--- src/rtl/unary_binary_dot_engine.sv ---
// Multi-lane temporal-unary/binary dot-product engine: out = sum_j(a_j*b_j + c_j).
// a_j and c_j are replayed as pulse trains against a shared counter; b_j is added in binary.
module unary_binary_dot_engine #(
  parameter  int SIZE      = 6,
  parameter  int SETS      = 16,
  parameter  int ACC_EXTRA = 4,
  localparam int OUT_W     = 2*SIZE + $clog2(SETS) + ACC_EXTRA + 1
) (
  input  logic                 clk,
  input  logic                 reset,
  input  logic                 in_valid,
  output logic                 in_ready,
  input  logic                 in_acc,
  input  logic [SETS*SIZE-1:0] a,
  input  logic [SETS*SIZE-1:0] b,
  input  logic [SETS*SIZE-1:0] c,
  input  logic                 abort,
  output logic                 busy,
  output logic                 out_valid,
  input  logic                 out_ready,
  output logic [OUT_W-1:0]     out_data,
  output logic                 out_ovf
);

  localparam int LVLS  = $clog2(SETS);
  localparam int P     = 1 << LVLS;
  localparam int ADD_W = SIZE + LVLS + 1;

  typedef enum logic [1:0] {IDLE, RUN, DONE} state_t;

  state_t                 state_q, state_d;
  logic [SETS*SIZE-1:0]   a_q, b_q, c_q;
  logic [SIZE-1:0]        max_q;
  logic [SIZE-1:0]        maxIn;
  logic [SIZE:0]          count_q;
  logic [OUT_W-1:0]       acc_q;
  logic                   ovf_q;
  logic [ADD_W-1:0]       laneTerm [P];
  logic [ADD_W-1:0]       addend;
  logic [OUT_W:0]         accSum;
  logic                   lastCycle;

  // Longest pulse train among all incoming a_j and c_j sets the RUN length.
  always_comb begin
    maxIn = '0;
    for (int j = 0; j < SETS; j++) begin
      if (a[j*SIZE +: SIZE] > maxIn) maxIn = a[j*SIZE +: SIZE];
      if (c[j*SIZE +: SIZE] > maxIn) maxIn = c[j*SIZE +: SIZE];
    end
  end

  for (genvar j = 0; j < P; j++) begin : g_lane
    if (j < SETS) begin : g_real
      logic aHit, cHit;
      assign aHit = count_q < {1'b0, a_q[j*SIZE +: SIZE]};
      assign cHit = count_q < {1'b0, c_q[j*SIZE +: SIZE]};
      assign laneTerm[j] = (aHit ? ADD_W'(b_q[j*SIZE +: SIZE]) : ADD_W'(0))
                         + (cHit ? ADD_W'(1) : ADD_W'(0));
    end else begin : g_pad
      assign laneTerm[j] = '0;
    end
  end

  // Pairwise halving keeps the lane reduction a balanced tree of depth log2(P).
  always_comb begin : addTree
    logic [ADD_W-1:0] node [P];
    for (int k = 0; k < P; k++) node[k] = laneTerm[k];
    for (int w = P / 2; w >= 1; w = w / 2) begin
      for (int k = 0; k < w; k++) node[k] = node[2*k] + node[2*k+1];
    end
    addend = node[0];
  end

  assign accSum    = {1'b0, acc_q} + (OUT_W+1)'(addend);
  assign lastCycle = (count_q + (SIZE+1)'(1)) == {1'b0, max_q};

  always_ff @(posedge clk or posedge reset) begin
    if (reset) state_q <= IDLE;
    else       state_q <= state_d;
  end

  always_comb begin
    state_d = state_q;
    case (state_q)
      IDLE:    if (in_valid) state_d = (maxIn == '0) ? DONE : RUN;
      RUN:     if (abort) state_d = IDLE;
               else if (lastCycle) state_d = DONE;
      DONE:    if (abort || out_ready) state_d = IDLE;
      default: state_d = IDLE;
    endcase
  end

  always_comb begin
    in_ready  = 1'b0;
    busy      = 1'b0;
    out_valid = 1'b0;
    case (state_q)
      IDLE:    in_ready  = 1'b1;
      RUN:     busy      = 1'b1;
      DONE:    out_valid = 1'b1;
      default: in_ready  = 1'b0;
    endcase
  end

  // Overflow is sticky across accumulate jobs and only cleared by a fresh job or abort.
  always_ff @(posedge clk or posedge reset) begin
    if (reset) begin
      a_q     <= '0;
      b_q     <= '0;
      c_q     <= '0;
      max_q   <= '0;
      count_q <= '0;
      acc_q   <= '0;
      ovf_q   <= 1'b0;
    end else begin
      case (state_q)
        IDLE: if (in_valid) begin
          a_q     <= a;
          b_q     <= b;
          c_q     <= c;
          max_q   <= maxIn;
          count_q <= '0;
          if (!in_acc) begin
            acc_q <= '0;
            ovf_q <= 1'b0;
          end
        end
        RUN: if (abort) begin
          acc_q   <= '0;
          ovf_q   <= 1'b0;
          count_q <= '0;
        end else begin
          acc_q   <= accSum[OUT_W-1:0];
          count_q <= count_q + (SIZE+1)'(1);
          if (accSum[OUT_W]) ovf_q <= 1'b1;
        end
        DONE: if (abort) begin
          acc_q   <= '0;
          ovf_q   <= 1'b0;
          count_q <= '0;
        end
        default: count_q <= '0;
      endcase
    end
  end

  assign out_data = acc_q;
  assign out_ovf  = ovf_q;

endmodule

--- config.mk ---
export PLATFORM = asap7
export DESIGN_NAME = unary_binary_dot_engine
export DESIGN_NICKNAME = d
export VERILOG_FILES = /design/src/rtl/unary_binary_dot_engine.sv
export SDC_FILE = /design/constraint.sdc
export NUM_CORES = 2
export LEC_CHECK = 0
export BUFFER_PORTS_ARGS = -buffer_cell BUFx2_ASAP7_75t_R
export CELL_PAD_IN_SITES_DETAIL_PLACEMENT = 0
export CELL_PAD_IN_SITES_GLOBAL_PLACEMENT = 1
export CORE_MARGIN = 1.5
export CORE_UTILIZATION = 50
export CORNER = BC
export DETAILED_ROUTE_END_ITERATION = 8
export PLACE_DENSITY_LB_ADDON = 0.1
export SETUP_SLACK_MARGIN = 40.0
export SYNTH_ARGS = -nofsm -noshare
export SYNTH_HDL_FRONTEND = slang
export SYNTH_SLANG_ARGS = --single-unit
--- constraint.sdc ---
# times in ps, capacitances in fF
create_clock -name clk -period 6060 [get_ports clk]
set_input_delay 1515 -clock clk [delete_from_list [all_inputs] [get_ports clk]]
set_output_delay 1515 -clock clk [all_outputs]
set_load 2 [all_outputs]
Word-level counts from Yosys, hierarchy flattened --
Cells that the tools add are included.
Word-level totals: bits in registers 325
Operators by class: muxes and demuxes 88, add/subtract/negate cells 33, reduce and logical (&&, ||, !) cells 9, order comparisons 64, eq/ne operators 9
Operators with widths (count):
- $mux 6 | 48
- $lt 7x6->1 | 32
- $gt 6x6->1 | 31
- $add 6x1->7 | 16
- $mux 21 | 4
- $add 7x7->8 | 8
- $pmux 21 s3 | 1
- $add 8x8->9 | 4
- $mux 1 | 24
- $add 21x11->22 | 1
- $mux 7 | 3
- $pmux 7 s3 | 1
- $add 9x9->10 | 2
- $add 10x10->11 | 1
- $mux 2 | 5
- $ne 2x2->1 const B | 4
- $add 7x1->7 const B | 1
- $eq 7x6->1 | 1
- $gt 6x1->1 const B | 1
- $logic_not 6->1 | 1
- $ne 3x3->1 const B | 2
- $pmux 2 s3 | 1
- $reduce_and 5->1 | 1
- $reduce_and 2->1 | 2
- 8 further kinds | 8

Longest topological paths before layout --
depth in word-level cells 68, depth in mapped cells 136, gate-level depth less buffers 115

Worst setup path after synthesis --
No wires, ideal clock.
path type in2reg, start in a[2], end reg state_q[1], setup slack 1623.2 ps, data required time 6044.7 ps, arrival time 4421.5 ps, stages 129, path through INVx1 -> AO22x1 -> OA22x2 -> OA21x2 -> OR4x1 -> OA211x2 -> OA21x2 -> OR3x1 -> OA211x2 -> OR3x2 -> AND4x1 -> OR4x1 -> AO221x2 -> AO21x1 -> BUFx6f -> AO21x2 -> AO221x2 -> AO21x2 -> [... 93 more ...] -> AO32x1 -> AO221x1 -> AO21x1 -> BUFx6f -> OR2x2 -> AO32x1 -> AOI221x1 -> OAI21x1 -> NAND2x1 -> OAI21x1 -> AO222x2 -> OA211x2 -> AO21x1 -> AO222x2 -> OA21x2 -> OR5x1 -> AO21x1 -> OAI22x1
Between the ends: longest elaborated chain between the ends 68
Ends and longest elaborated chain:
- from (decl) | line 14 | input logic [SETS*SIZE-1:0] a,
- $gt 6x1->1 | line 47 | if (a[j*SIZE +: SIZE] > maxIn) maxIn = a[j*SIZE +: SIZE];
- $mux 6 (*) | line 47
- $gt 6x6->1 | line 48 | if (c[j*SIZE +: SIZE] > maxIn) maxIn = c[j*SIZE +: SIZE];
- $mux 6 (*) | line 48
- $gt 6x6->1 | line 47
- $mux 6 (*) | line 47
- $gt 6x6->1 | line 48
- $mux 6 (*) | line 48
- [... 51 more ...]
- $mux 6 (*) | line 48
- $gt 6x6->1 | line 47
- $mux 6 (*) | line 47
- $gt 6x6->1 | line 48
- $mux 6 (*) | line 48
- $logic_not 6->1 (*) | line 85 | IDLE: if (in_valid) state_d = (maxIn == '0) ? DONE : RUN;
- $mux 2 (*) (2 in series) | line 85
- $pmux 2 s3 (*) | line 84 | case (state_q)
- to (signal assigned) | line 79 | else state_q <= state_d;
- to (decl) | line 31 | state_t state_q, state_d;
Every way passes the cells marked *; elsewhere a longest branch is shown, timed or not. The select of a mux whose other input is x is not followed. A chain may end at the register's enable or synchronous reset.

Worst setup path after layout --
start in a[0], end reg state_q[1]
Same word-level chain as after synthesis.

==> results_dict.tcl <==
set metrics [dict create \
    ys_types 60 \
    ys_top_cells_by_area "DFFASRHQNx1 (28%), OA21x2 (9.2%), NAND2x1 (8.2%)" \
    hold_violations 0 \
    cp-end-kind "register" \
    synth_top_cell_area_share 0.2842 \
    synthToLayoutAreaGrowth_pct 9.457 \
    outcome "complete, but fails checks" \
    synth.largest_area_cell "DFFASRHQNx1" \
    yosysSeqAreaShare 0.2842 \
    drive_above_1_share 0.3587 \
    timing.slew.headroom -0.04473 \
    avgViaCountPerCell 7.963 \
    critPathLaunch "a[0]" \
    ctsResizeCount 0 \
    gp_congestion 0.6004 \
    min_period_ps 4744 \
    fp.dieW_um 32.45 \
    ioPinCount 319 \
    die-height_um 32.45 \
    regToRegSetupSlack_ps 4891 \
    ant_nets 0 \
    ctsHoldBuffers 0 \
    cts.path.max_buffers 3 \
    io_buffers 318 \
    cpLargestDelayFamily "compound AO/OA/AOI/OAI gates" \
    critPathMostFrequentCell "AO221x1" \
    numClockSinks 325 \
    vias 33710 \
    cts_tree "done" \
    hold_start "out_ovf" \
    violations "max-slew violations" \
    grt_pass1_vias 29660 \
    synthCells 3441 \
    slew_viol_final 38 \
    diodes 0 \
    worst_setup_path_start_kind "input port" \
    fmax_mhz 210.8 \
    ys.flop_type "DFFASRHQNx1" \
    hold_class "reg -> reg" \
    skew_ps 10.78 \
    start_util 0.5052 \
    grt_max_degree 130 \
    worstReg2RegStart "count_q[1]" \
    finalSetupViolCount 0 \
    cts-root-buf "BUFx8" \
    slowest_stage "AO32x1" \
    rows 108 \
    worstSetupPathType "in -> reg" \
    cap_violations 0 \
    worstPathRequired_ps 6110 \
    dieArea_um2 1053 \
    fillers 4938 \
    critPathMaxStageDelay_ps 60 \
    fin_nets 4345 \
    clk_latency_ps 73 \
    first_pass_iters 4 \
    wire_per_inst_um 2.556 \
    synth_commonest_cells "INVx1 (479), NAND2x1 (406), OA21x2 (390)" \
    drt-initial-drc-count 885 \
    cts_setup_buffers 0 \
    async_flop_share 1.000 \
    arrival_ps 4795 \
    htreeDepth 1 \
    clk_transition_reported_paths_ps 14 \
    numCtsBuffers 19 \
    synth_area_per_cell_um2 0.1260 \
    worst_pin_slew_ps 334.3 \
    synth_most_common_cell "INVx1" \
    rsz0062_at_grt "no" \
    wirelength_um 10820 \
    ys_ff_latch 325 \
    crit_buf_inv 2 \
    dp_hpwl_um 8412 \
    grt_pass1_wl_um 16360 \
    track_usage 0.1200 \
    grt-ovfl-total 0 \
    yosysWarnings 1 \
    design.core.area_um2 858.2 \
    synth_area_um2 433.5 \
    setup_tns_ps 0 \
    drc 0 \
    crit_fanout 17 \
    period_share 0.7829 \
]
[per-stage QoR]
stage	utilization	std cells	setup WS, ps	hold slack (ps)	cell area [um^2]
2_1_floorplan	-	3765	1623	37.09	447.7
3_3_place_gp	0.5432	4199	1314	39.25	466.2
3_5_place_dp	0.5432	4199	1291	39.61	466.2
4_1_cts	0.5526	4232	1356	39.77	474.2
5_1_grt	0.5530	4233	1225	42.63	474.5
6_report	0.5530	4233	1316	39.63	474.5
[flip-flops by register name, indices dropped and copies added (netlist names)]
register and count:
out_data 21, c_q 96, state_q 2, max_q 6
b_q 96, out_ovf 1, count_q 7, a_q 96
[path summary, 6_finish.rpt]
kind | endpoint | cells past startpoint
min in group asynchronous | b_q[61] | 2
hold reg to reg | out_ovf | 1
hold / removal | out_ovf | 1
setup reg to reg | out_data[20] | 38
max in group asynchronous | a_q[66] | 4
setup / recovery | state_q[1] | 115
[cell type report]
type / count / area (um^2) / share of cell area
timing repair buffer: 328 / 24.58 / 0.05180
tap: 271 / 7.902 / 0.01665
tie: 325 / 14.22 / 0.02996
multi-input combinational: 2466 / 275.2 / 0.5800
inverter: 485 / 21.36 / 0.04501
clock buffer: 25 / 6.823 / 0.01438
sequential: 325 / 123.2 / 0.2596
clock inverter: 8 / 1.239 / 0.002612
[cell usage in the layout (no fill, tap or decap), types with 17 or more instances in the layout]
cell type,instances
AOI22x1,26
AND2x2,127
FAx1,101
INVx1,478
OR4x1,18
AOI21x1,49
OA21x2,390
AO211x2,26
BUFx16f,17
TIEHIx1,325
OR2x2,97
AOI211x1,24
MAJx2,181
AOI221x1,24
XNOR2x2,20
AND3x1,77
AO32x1,31
OAI21x1,70
NOR2x1,175
NAND2x1,405
BUFx2,318
AO221x1,46
OR3x1,86
AO21x1,189
AO21x2,17
AO22x1,24
DFFASRHQNx1,325
OA211x2,96
[kinds of logic (layout without fill, tap and decap cells)]
kind of cell	Yosys count	count (layout)	synth area share
flip-flops	325	325	0.2842
buffers and inverters	649	846	0.08132
AND/OR/NAND/NOR	1073	1073	0.2260
other	1	325	0.0001009
XOR/XNOR	30	30	0.01110
AO/OA/AOI/OAI	1081	1081	0.2949
adder cells (fa/ha/maj)	282	282	0.1023
[per-layer routing]
metal	routed length, um	vias up	GRT usage
M7	0	-	0
M6	0	0	0
M5	373	0	0.02400
M4	1116	250	0.02113
M3	5199	2090	0.2410
M2	4129	19090	0.3002
M1	-	12280	-
Power is left out: the tool's default activity adds up to more than one toggle a clock period on the data nets, which glitch-free logic cannot reach.
